This run uses the IHP SG13G2 PDK with a modified .lib file. The gates' delay, capacitance and power values were changed, so the results differ from those of the original IHP SG13G2. The other PDK files (.lef, .gds, wire RC) are unchanged.

===== config.mk =====
export PLATFORM = ihp-sg13g2
export DESIGN_NAME = alu_pipe
export DESIGN_NICKNAME = d
export VERILOG_FILES = /design/src/rtl/alu_pipe.sv
export SDC_FILE = /design/constraint.sdc
export NUM_CORES = 1
export LEC_CHECK = 0
export CAP_MARGIN = 5
export CORE_ASPECT_RATIO = 0.8
export CORE_UTILIZATION = 45
export DETAILED_ROUTE_END_ITERATION = 8
export DONT_BUFFER_PORTS = 1
export GPL_TIMING_DRIVEN = 1
export LIB_FILES = /design/modified/sg13g2_stdcell_typ_1p20V_25C.lib
export SLEW_MARGIN = 5
export SYNTH_ARGS = -nofsm -noshare
export SYNTH_HDL_FRONTEND = slang
export SYNTH_SLANG_ARGS = --single-unit
export TNS_END_PERCENT = 10

===== constraint.sdc =====
create_clock -name clk -period 5.99 [get_ports clk]
set_input_delay 1.4975 -clock clk [delete_from_list [all_inputs] [get_ports clk]]
set_output_delay 1.4975 -clock clk [all_outputs]
set_load 0.005 [all_outputs]

===== src/rtl/alu_pipe.sv =====
// alu_pipe: two-stage pipelined Hack ALU with valid/ready handshake and carry/overflow flags
module alu_pipe #(
   parameter int WIDTH = 16
) (
   input  logic             clk,
   input  logic             rst_n,
   input  logic             in_valid,
   output logic             in_ready,
   input  logic [WIDTH-1:0] x,
   input  logic [WIDTH-1:0] y,
   input  logic             zx,
   input  logic             nx,
   input  logic             zy,
   input  logic             ny,
   input  logic             f,
   input  logic             no,
   output logic             out_valid,
   input  logic             out_ready,
   output logic [WIDTH-1:0] out,
   output logic             zr,
   output logic             ng,
   output logic             cy,
   output logic             ov
);
   logic             r_s1_v, r_f, r_no;
   logic [WIDTH-1:0] r_x, r_y;
   logic             r_s2_v, r_zr, r_ng, r_cy, r_ov;
   logic [WIDTH-1:0] r_out;
   logic             w_s1_adv, w_s2_adv;
   logic [WIDTH-1:0] w_xz, w_yz, w_xp, w_yp, w_r, w_out;
   logic [WIDTH:0]   w_sum;

   // Handshake advance, operand preconditioning and the S1 -> S2 result path
   always_comb begin
      w_s2_adv = !r_s2_v || out_ready;
      w_s1_adv = !r_s1_v || w_s2_adv;
      w_xz     = zx ? '0 : x;
      w_yz     = zy ? '0 : y;
      w_xp     = nx ? ~w_xz : w_xz;
      w_yp     = ny ? ~w_yz : w_yz;
      w_sum    = {1'b0, r_x} + {1'b0, r_y};
      w_r      = r_f ? w_sum[WIDTH-1:0] : (r_x & r_y);
      w_out    = r_no ? ~w_r : w_r;
   end

   // Stage 1: capture preconditioned operands whenever the stage can advance
   always_ff @(posedge clk or negedge rst_n) begin
      if (!rst_n) begin
         r_s1_v <= 1'b0;
         r_x    <= '0;
         r_y    <= '0;
         r_f    <= 1'b0;
         r_no   <= 1'b0;
      end else if (w_s1_adv) begin
         r_s1_v <= in_valid;
         r_x    <= w_xp;
         r_y    <= w_yp;
         r_f    <= f;
         r_no   <= no;
      end
   end

   // Stage 2: compute result and flags; holds stable while the consumer stalls
   always_ff @(posedge clk or negedge rst_n) begin
      if (!rst_n) begin
         r_s2_v <= 1'b0;
         r_out  <= '0;
         r_zr   <= 1'b0;
         r_ng   <= 1'b0;
         r_cy   <= 1'b0;
         r_ov   <= 1'b0;
      end else if (w_s2_adv) begin
         r_s2_v <= r_s1_v;
         r_out  <= w_out;
         r_zr   <= w_out == '0;
         r_ng   <= w_out[WIDTH-1];
         r_cy   <= r_f & w_sum[WIDTH];
         r_ov   <= r_f & (r_x[WIDTH-1] == r_y[WIDTH-1]) & (w_sum[WIDTH-1] != r_x[WIDTH-1]);
      end
   end

   assign in_ready  = w_s1_adv;
   assign out_valid = r_s2_v;
   assign out       = r_out;
   assign zr        = r_zr;
   assign ng        = r_ng;
   assign cy        = r_cy;
   assign ov        = r_ov;
endmodule

===== ihp-sg13g2_excerpts/config.mk =====
# Excerpt of ihp-sg13g2/config.mk
# A value set with ?= is a default, which the design's own settings replace.
export DONT_USE_CELLS += \
sg13g2_lgcp_1 \
sg13g2_sighold \
sg13g2_slgcp_1 \
sg13g2_dfrbp_2
export IO_PLACER_V ?= Metal2
export IO_PLACER_H ?= Metal3
export CORE_MARGIN ?= 17.5
export PLACE_DENSITY ?= 0.65
export MIN_ROUTING_LAYER    ?= Metal2
export MAX_ROUTING_LAYER    ?= Metal5

===== ihp-sg13g2_excerpts/tech.lef =====
# Excerpt of ihp-sg13g2/lef/sg13g2_tech.lef
LAYER Metal1
  TYPE ROUTING ;
  DIRECTION HORIZONTAL ;
  PITCH 0.42 ;
  WIDTH 0.16 ;
END Metal1
LAYER Metal2
  TYPE ROUTING ;
  DIRECTION VERTICAL ;
  PITCH 0.48 ;
  WIDTH 0.20 ;
END Metal2
LAYER Metal3
  TYPE ROUTING ;
  DIRECTION HORIZONTAL ;
  PITCH 0.42 ;
  WIDTH 0.20 ;
END Metal3
LAYER Metal4
  TYPE ROUTING ;
  DIRECTION VERTICAL ;
  PITCH 0.48 ;
  WIDTH 0.20 ;
END Metal4
LAYER Metal5
  TYPE ROUTING ;
  DIRECTION HORIZONTAL ;
  PITCH 0.42 ;
  WIDTH 0.20 ;
END Metal5
# Excerpt of ihp-sg13g2/lef/sg13g2_stdcell.lef
SITE CoreSite
  CLASS CORE ;
  SIZE 0.48 BY 3.78 ;
END CoreSite

===== ihp-sg13g2_excerpts/setRC.tcl =====
# Excerpt of ihp-sg13g2/setRC.tcl
# Resistance in kohm and capacitance in pF, per um of wire. Final timing uses extracted values instead.
set_layer_rc -layer Metal2 -resistance 2.53519E-03 -capacitance 1.69121E-04
set_layer_rc -layer Metal3 -resistance 1.54329E-03 -capacitance 1.82832E-04
set_layer_rc -layer Metal4 -resistance 6.31424E-04 -capacitance 1.66454E-04
set_layer_rc -layer Metal5 -resistance 6.84051E-04 -capacitance 8.57431E-05
set_wire_rc -signal -resistance 2.07259E-03 -capacitance 1.73072E-04
set_wire_rc -clock -resistance 2.48603E-03 -capacitance 1.44812E-04

===== ihp-sg13g2_excerpts/modified/cells.lib =====
/* Modified .lib (not the original IHP SG13G2 values) */
/* Excerpt of the modified library that the flow read. It holds, for a selection of cell families,
   the type with the most instances after synthesis. It also covers part of the worst setup path
   after layout. Delay tables are given for some arcs of that path, cut to the rows and columns near
   its slews and loads. Further tables are examples, with their first few index points only. Other
   cells, attributes and tables are omitted. */
/* /design/modified/sg13g2_stdcell_typ_1p20V_25C.lib (modified) */
library (sg13g2_stdcell_typ_1p20V_25C) {
  delay_model : table_lookup;
  capacitive_load_unit (1,pf);
  leakage_power_unit : "1pW";
  time_unit : "1ns";
  voltage_unit : "1V";
  input_threshold_pct_fall : 50;
  input_threshold_pct_rise : 50;
  nom_voltage : 1.2;
  output_threshold_pct_fall : 50;
  output_threshold_pct_rise : 50;
  slew_lower_threshold_pct_fall : 20;
  slew_lower_threshold_pct_rise : 20;
  slew_upper_threshold_pct_fall : 80;
  slew_upper_threshold_pct_rise : 80;
  power_lut_template (POWER_7x7ds1) {
    variable_1 : input_transition_time;
    variable_2 : total_output_net_capacitance;
  }
  lu_table_template (TIMING_DELAY_7x7ds1) {
    variable_1 : input_net_transition;
    variable_2 : total_output_net_capacitance;
  }
  power_lut_template (passive_POWER_7x1ds1) {
    variable_1 : input_transition_time;
  }
  cell (sg13g2_a21oi_1) {
    area : 9.072;
    cell_leakage_power : 99.595;
    pin (Y) {
      direction : "output";
      function : "!((A1*A2)+B1)";
      timing () {
        related_pin : "A1";
        timing_sense : negative_unate;
        timing_type : combinational;
        cell_rise (TIMING_DELAY_7x7ds1) {
          index_1 ("0.0186, 0.0966");
          index_2 ("0.001, 0.0234, 0.039");
          values ( \
            "0.0403428, 0.153685, 0.231113", \
            "0.0624771, 0.181599, 0.259392" \
          );
        }
      }
      internal_power () {
        related_pin : "B1";
        rise_power (POWER_7x7ds1) {
          index_1 ("0.0186, 0.0966, 0.174");
          index_2 ("0.001, 0.0234, 0.039");
          values ( \
            "0.00227092, 0.00272402, 0.00268222", \
            "0.00221073, 0.00247201, 0.00252065", \
            "0.00236667, 0.00239449, 0.00245475" \
          );
        }
      }
    }
    pin (A1) {
      direction : "input";
      capacitance : 0.00367698;
      rise_capacitance : 0.00364282;
      fall_capacitance : 0.00371114;
    }
    pin (A2) {
      direction : "input";
      capacitance : 0.00372038;
      rise_capacitance : 0.0037769;
      fall_capacitance : 0.00366386;
    }
    pin (B1) {
      direction : "input";
      capacitance : 0.00351151;
      rise_capacitance : 0.00359754;
      fall_capacitance : 0.0034255;
    }
  }
  cell (sg13g2_and2_1) {
    area : 9.072;
    cell_leakage_power : 154.123;
    pin (X) {
      direction : "output";
      function : "(A*B)";
      timing () {
        related_pin : "A";
        timing_sense : positive_unate;
        timing_type : combinational;
        cell_rise (TIMING_DELAY_7x7ds1) {
          index_1 ("0.0186, 0.0966, 0.174");
          index_2 ("0.001, 0.0234");
          values ( \
            "0.0450823, 0.0918558", \
            "0.0669713, 0.114407", \
            "0.0813355, 0.129333" \
          );
        }
      }
    }
    pin (A) {
      direction : "input";
      capacitance : 0.00266969;
      rise_capacitance : 0.00267159;
      fall_capacitance : 0.00266778;
    }
    pin (B) {
      direction : "input";
      capacitance : 0.00266293;
      rise_capacitance : 0.00271897;
      fall_capacitance : 0.00260688;
    }
  }
  cell (sg13g2_buf_1) {
    area : 7.2576;
    cell_leakage_power : 68.3965;
    pin (X) {
      direction : "output";
      function : "A";
      timing () {
        related_pin : "A";
        timing_sense : positive_unate;
        timing_type : combinational;
        cell_rise (TIMING_DELAY_7x7ds1) {
          index_1 ("0.0186, 0.0966, 0.174");
          index_2 ("0.001, 0.0234");
          values ( \
            "0.0452278, 0.104937", \
            "0.0755066, 0.135797", \
            "0.0944471, 0.155409" \
          );
        }
      }
    }
    pin (A) {
      direction : "input";
      capacitance : 0.00237656;
      rise_capacitance : 0.00240737;
      fall_capacitance : 0.00234575;
    }
  }
  cell (sg13g2_dfrbpq_1) {
    area : 48.9888;
    cell_leakage_power : 403.308;
    pin (Q) {
      direction : "output";
      function : "IQ";
      timing () {
        related_pin : "CLK";
        timing_sense : non_unate;
        timing_type : rising_edge;
        cell_rise (TIMING_DELAY_7x7ds1) {
          index_1 ("0.0186, 0.0966");
          index_2 ("0.001, 0.0234");
          values ( \
            "0.12036, 0.170598", \
            "0.14929, 0.199971" \
          );
        }
      }
    }
    pin (CLK) {
      direction : "input";
      capacitance : 0.00310204;
      rise_capacitance : 0.00332567;
      fall_capacitance : 0.00284114;
      internal_power () {
        rise_power (passive_POWER_7x1ds1) {
          index_1 ("0.0186, 0.0966");
          values ( \
            "0.0134771, 0.0130058" \
          );
        }
      }
    }
    pin (D) {
      direction : "input";
      capacitance : 0.00158997;
      rise_capacitance : 0.00157867;
      fall_capacitance : 0.00160129;
    }
    pin (RESET_B) {
      direction : "input";
      capacitance : 0.00569706;
      rise_capacitance : 0.00570818;
      fall_capacitance : 0.00568779;
    }
    ff (IQ,IQN) {
      clear : "RESET_B'";
      clocked_on : "CLK";
      next_state : "D";
    }
  }
  cell (sg13g2_inv_1) {
    area : 5.4432;
    cell_leakage_power : 74.9738;
    pin (Y) {
      direction : "output";
      function : "!(A)";
      timing () {
        related_pin : "A";
        timing_sense : negative_unate;
        timing_type : combinational;
        cell_rise (TIMING_DELAY_7x7ds1) {
          index_1 ("0.0186, 0.0966");
          index_2 ("0.001, 0.0234");
          values ( \
            "0.0154235, 0.0636727", \
            "0.0298751, 0.0955342" \
          );
        }
      }
    }
    pin (A) {
      direction : "input";
      capacitance : 0.00329757;
      rise_capacitance : 0.00335708;
      fall_capacitance : 0.00323807;
    }
  }
  cell (sg13g2_mux2_1) {
    area : 18.144;
    cell_leakage_power : 209.388;
    pin (X) {
      direction : "output";
      function : "(!S*A0)+(S*A1)";
      timing () {
        related_pin : "A0";
        timing_sense : positive_unate;
        timing_type : combinational;
        cell_rise (TIMING_DELAY_7x7ds1) {
          index_1 ("0.0186, 0.0966");
          index_2 ("0.001, 0.0234, 0.039");
          values ( \
            "0.0443246, 0.0839456, 0.10885", \
            "0.0642493, 0.104057, 0.129016" \
          );
        }
      }
    }
    pin (A0) {
      direction : "input";
      capacitance : 0.00336447;
      rise_capacitance : 0.00341584;
      fall_capacitance : 0.00331308;
    }
    pin (A1) {
      direction : "input";
      capacitance : 0.00349038;
      rise_capacitance : 0.00354155;
      fall_capacitance : 0.00343921;
    }
    pin (S) {
      direction : "input";
      capacitance : 0.00611088;
      rise_capacitance : 0.00616687;
      fall_capacitance : 0.00605488;
    }
  }
  cell (sg13g2_nand2_1) {
    area : 7.2576;
    cell_leakage_power : 90.9951;
    pin (Y) {
      direction : "output";
      function : "!(A*B)";
      timing () {
        related_pin : "B";
        timing_sense : negative_unate;
        timing_type : combinational;
        cell_fall (TIMING_DELAY_7x7ds1) {
          index_1 ("0.0186, 0.0966, 0.174");
          index_2 ("0.0234, 0.039, 0.0648");
          values ( \
            "0.0897225, 0.134301, 0.207983", \
            "0.115542, 0.16067, 0.234533", \
            "0.137451, 0.184801, 0.259678" \
          );
        }
      }
    }
    pin (A) {
      direction : "input";
      capacitance : 0.0043289;
      rise_capacitance : 0.00439146;
      fall_capacitance : 0.00426633;
    }
    pin (B) {
      direction : "input";
      capacitance : 0.00446718;
      rise_capacitance : 0.00464405;
      fall_capacitance : 0.0042903;
    }
  }
  cell (sg13g2_nor2_1) {
    area : 7.2576;
    cell_leakage_power : 101.167;
    pin (Y) {
      direction : "output";
      function : "!(A+B)";
    }
    pin (A) {
      direction : "input";
      capacitance : 0.0040441;
      rise_capacitance : 0.0040062;
      fall_capacitance : 0.00408201;
    }
    pin (B) {
      direction : "input";
      capacitance : 0.00388235;
      rise_capacitance : 0.00398038;
      fall_capacitance : 0.0037843;
    }
  }
  cell (sg13g2_nor2b_1) {
    area : 9.072;
    pin (Y) {
      direction : "output";
      function : "!(A+!B_N)";
      timing () {
        related_pin : "A";
        timing_sense : negative_unate;
        timing_type : combinational;
        cell_rise (TIMING_DELAY_7x7ds1) {
          index_1 ("0.0186, 0.0966");
          index_2 ("0.001, 0.0234");
          values ( \
            "0.0342623, 0.163045", \
            "0.0565065, 0.197259" \
          );
        }
      }
    }
    pin (A) {
      direction : "input";
      capacitance : 0.00388823;
      rise_capacitance : 0.00398652;
      fall_capacitance : 0.00378994;
    }
    pin (B_N) {
      direction : "input";
      capacitance : 0.00301369;
      rise_capacitance : 0.00305385;
      fall_capacitance : 0.00297353;
    }
  }
  cell (sg13g2_o21ai_1) {
    area : 9.072;
    cell_leakage_power : 111.443;
    pin (Y) {
      direction : "output";
      function : "!((A1+A2)*B1)";
      timing () {
        related_pin : "A1";
        timing_sense : negative_unate;
        timing_type : combinational;
        cell_rise (TIMING_DELAY_7x7ds1) {
          index_1 ("0.0186, 0.0966");
          index_2 ("0.001, 0.0234");
          values ( \
            "0.0474575, 0.158775", \
            "0.0676973, 0.181783" \
          );
        }
      }
    }
    pin (A1) {
      direction : "input";
      capacitance : 0.00428187;
      rise_capacitance : 0.00439951;
      fall_capacitance : 0.00416423;
    }
    pin (A2) {
      direction : "input";
      capacitance : 0.00424256;
      rise_capacitance : 0.00447998;
      fall_capacitance : 0.00400515;
    }
    pin (B1) {
      direction : "input";
      capacitance : 0.00407623;
      rise_capacitance : 0.00419052;
      fall_capacitance : 0.00396194;
    }
  }
  cell (sg13g2_or2_1) {
    area : 9.072;
    cell_leakage_power : 97.6607;
    pin (X) {
      direction : "output";
      function : "(A+B)";
      timing () {
        related_pin : "A";
        timing_sense : positive_unate;
        timing_type : combinational;
        cell_rise (TIMING_DELAY_7x7ds1) {
          index_1 ("0.0186, 0.0966");
          index_2 ("0.001, 0.0234");
          values ( \
            "0.0326927, 0.0709578", \
            "0.0542476, 0.0928162" \
          );
        }
      }
    }
    pin (A) {
      direction : "input";
      capacitance : 0.00357969;
      rise_capacitance : 0.00356599;
      fall_capacitance : 0.00359338;
    }
    pin (B) {
      direction : "input";
      capacitance : 0.00333082;
      rise_capacitance : 0.00340599;
      fall_capacitance : 0.00325564;
    }
  }
  cell (sg13g2_xnor2_1) {
    area : 14.5152;
    cell_leakage_power : 208.401;
    pin (Y) {
      direction : "output";
      function : "!(A^B)";
      timing () {
        related_pin : "A";
        timing_sense : non_unate;
        timing_type : combinational;
        cell_rise (TIMING_DELAY_7x7ds1) {
          index_1 ("0.0186, 0.0966");
          index_2 ("0.001, 0.0234");
          values ( \
            "0.0565719, 0.193872", \
            "0.0852153, 0.227326" \
          );
        }
      }
      internal_power () {
        related_pin : "B";
        rise_power (POWER_7x7ds1) {
          index_1 ("0.0186, 0.0966");
          index_2 ("0.001, 0.0234, 0.039");
          values ( \
            "0.0109774, 0.0109318, 0.0106828", \
            "0.0105121, 0.0107297, 0.0106768" \
          );
        }
      }
    }
    pin (A) {
      direction : "input";
      capacitance : 0.00652128;
      rise_capacitance : 0.00655978;
      fall_capacitance : 0.00648278;
    }
    pin (B) {
      direction : "input";
      capacitance : 0.00590244;
      rise_capacitance : 0.00592715;
      fall_capacitance : 0.00587773;
    }
  }
}

The following results are with the modified .lib, not the original.
## Cells and area after synthesis, for the excerpt's cell types

Instances and area:

| cell | number | total area (sq um) |
|---|---|---|
| nor2_1 | 56 | 406.4 |
| dfrbpq_1 | 55 | 2694.4 |
| xnor2_1 | 51 | 740.3 |
| a21oi_1 | 50 | 453.6 |
| o21ai_1 | 45 | 408.2 |
| nand2_1 | 43 | 312.1 |
| buf_1 | 31 | 225.0 |
| nor2b_1 | 20 | 181.4 |
| inv_1 | 18 | 98.0 |
| and2_1 | 16 | 145.2 |
| or2_1 | 10 | 90.7 |
| mux2_1 | 4 | 72.6 |
| types not in the excerpt (25) | 116 | 1404.1 |
| all cells | 515 | 7231.9 |

## Worst setup path after layout, arc by arc

Loads are pin plus wire capacitance. Wire resistance can move a delay away from a plain table lookup.

| start of the path | value |
|---|---|
| path kind | input to output |
| input arrival | 1.4975 ns |

Arcs:

| cell | timing arc | edge in and out | input wire delay (ns) | input slew (ns) | fanout | output load (pF) | cell delay (ns) |
|---|---|---|---|---|---|---|---|
| nor2b_1 | A to Y | fall to rise | 0.0001 | 0.0001 | 2 | 0.0112 | 0.0860 |
| nand2_1 | B to Y | rise to fall | 0.0002 | 0.1034 | 8 | 0.0498 | 0.1925 |

| at the end point | value |
|---|---|
| data arrival time | 1.7775 ns |
| data required time | 4.4925 ns |
| setup slack | 2.7150 ns |

The following results are with the modified .lib, not the original.
==> impl_metrics.json <==
{
  "crit_path_end_kind": "output port",
  "rsz0062_at_grt": "no",
  "drv_cap": 0,
  "antennaDiodeCount": 0,
  "clkSlewWorstSetupHoldPaths_ns": 0.03,
  "status": "finished clean",
  "syn_area_per_cell_um2": 14.0,
  "placed_area_um2": 6960,
  "cp_slowest_stage_delay_ns": 0.19,
  "syn2layout_area_growth_pct": -0.728,
  "max_freq_mhz": 305,
  "drv_slew": 0,
  "syn_area_um2": 7230,
  "placedCellCount": 494,
  "cp_slowest_cell": "nand2_1",
  "synth.top_cell.area_share": 0.373,
  "tap_cells": 0,
  "htree_levels": 3,
  "chipHeight_um": 148,
  "crit_required_ns": 4.49,
  "drtAntennaViolNets": 0,
  "ys_ff_latch": 55,
  "netlist_instances": 515,
  "vias": 3282,
  "cts-buffers-inserted": 9,
  "hpwlAfterDp_um": 10400,
  "placement.io_buffers": 0,
  "layout-drive-gt1-share": 0.0377,
  "final_nets": 547,
  "clockBufferDepth": 2,
  "initial_core_util": 0.468,
  "fillers": 964,
  "timing.final.ws_setup_ns": 2.72,
  "clk_latency_ns": 0.16,
  "final_area_um2": 7180,
  "wl_um": 13200,
  "synth-seq-area-share": 0.373,
  "firstDrtPassIters": 4,
  "wl_per_cell_um": 26.3,
  "synth_nets": 557,
  "period_needed_ns": 3.27,
  "layout.cells.non_filler": 504,
  "yosysUniqueCellTypes": 37,
  "drcViolationCount": 0,
  "clock_sinks": 55,
  "num_io_pins": 64,
  "p_total_mw": 1.26,
  "ys_warn_count": 1,
  "core_um2": 15500,
  "drv_fanout": 0,
  "path_cells": "nor2b_1 -> nand2_1",
  "synthTopCellsByCount": "56 x nor2_1, 55 x dfrbpq_1, 51 x xnor2_1, 50 x a21oi_1, 45 x o21ai_1",
  "cts_resized": 0,
  "finalSetupViolCount": 0,
  "antenna_found_initial": 0,
  "clockRootBuffer": "buf_8",
  "grt_max_degree": 56,
  "die_area_um2": 26200,
  "dominantRegCellSynth": "dfrbpq_1",
  "synth_area_leaders": "dfrbpq_1 37%, xnor2_1 10%, a21oi_1 6.3%",
  "post-place-ws_ns": 2.71,
  "period_share": 0.547,
  "worst-setup-path-type": "in -> out",
  "power_density_nw_per_um2": 176,
  "cts_setup_buffers": 0,
  "grt_overflow": 0,
  "hold_viol": 0,
  "placementRows": 29,
  "synth_most_common_cell": "nor2_1",
  "worst_slew_pin_slew_ns": 0.339,
  "arrival_ns": 1.78,
  "grt_pass1_vias": 3491,
  "cp_max_fo": 8,
  "drtIter0Drc": 227,
  "grt_pass1_wl_um": 21400,
  "finalClockSkew_ns": 0.00483,
  "hold_class": "reg -> reg",
  "tns_ns": 0,
  "yosys.area.top_type": "dfrbpq_1",
  "max_slew_margin": 0.865,
  "start_kind": "input port",
  "cts_hold_buf": 0,
  "p_leak_nw": 437,
  "avgViaCountPerCell": 6.51,
  "worst-path-buf-inv": 0,
  "ir_worst_vdd_mv": 1.94,
  "cts_tree": "built",
  "grt_usage": 0.0708,
  "die_w_um": 177,
  "critical_path.top_delay_family": "simple AND/OR/NAND/NOR gates",
  "place.gp.congestion": 0.549
}
-- power by group --
group	switching, mW	internal, mW
logic	0.174	0.137
registers	0.0568	0.709
clock network	0.0955	0.0882
-- through the flow --
step                      utilization  hold slack (ns)
final                           0.464            0.214
after global routing            0.464            0.237
after CTS                       0.464            0.216
after detailed placement        0.450            0.209
after global placement          0.450            0.211
after floorplan                     -            0.201
-- final timing paths --
| path | start | endpoint | cells after the start | slack, ns |
|---|---|---|---|---|
| worst max register to register | r_y[0]$_DFFE_PN0P_ | zr$_DFFE_PN0P_ | 12 | 3.76 |
| worst min-delay path | r_s1_v$_DFFE_PN0P_ | out_valid$_DFFE_PN0P_ | 1 | 0.21 |
| max in group asynchronous | rst_n | out[2]$_DFFE_PN0P_ | 0 | 4.53 |
| min in group asynchronous | rst_n | r_x[2]$_DFFE_PN0P_ | 0 | 1.42 |
| worst min register to register | r_s1_v$_DFFE_PN0P_ | out_valid$_DFFE_PN0P_ | 1 | 0.21 |
| worst max-delay path | out_ready | in_ready | 2 | 2.72 |
-- cells in the final DEF (no fill, tap or decap), drive strengths merged --
master / n
buf: 32
and4: 1
xnor2: 51
and2: 16
mux2: 4
or3: 4
a221oi: 13
nand2b: 21
nand4: 4
nand2: 43
or4: 3
inv: 19
nor3: 13
a21o: 11
dfrbpq: 55
nor2b: 20
xor2: 4
nand3: 9
or2: 11
a21oi: 51
o21ai: 45
and3: 2
a22oi: 7
nand3b: 2
nor2: 58
nor4: 5
-- metal layers --
| metal | share of wire | vias up | track usage | routed length (um) |
|---|---|---|---|---|
| Metal5 | 0 | - | 0 | 0 |
| Metal4 | 0.014 | 0 | 0 | 186 |
| Metal3 | 0.54 | 48 | 0.135 | 7150 |
| Metal2 | 0.45 | 1489 | 0.148 | 5900 |
| Metal1 | - | 1745 | - | - |
-- cell type report --
class	instances	area, um^2	share of cell area
Multi-Input combinational cell	398	4000	0.557
Sequential cell	55	2690	0.375
Clock buffer	9	212	0.0296
Timing Repair Buffer	23	167	0.0232
Inverter	18	98.0	0.0136
Clock inverter	1	5.44	0.000758
-- cell families after synthesis --
group / count (synthesis) / share of synthesized area
simple gates: 212 / 0.256
flops: 55 / 0.373
mux: 4 / 0.0100
compound gates: 127 / 0.177
buf+inv: 62 / 0.0740
xor+xnor: 55 / 0.110
Power figures use the tool's default switching activity.
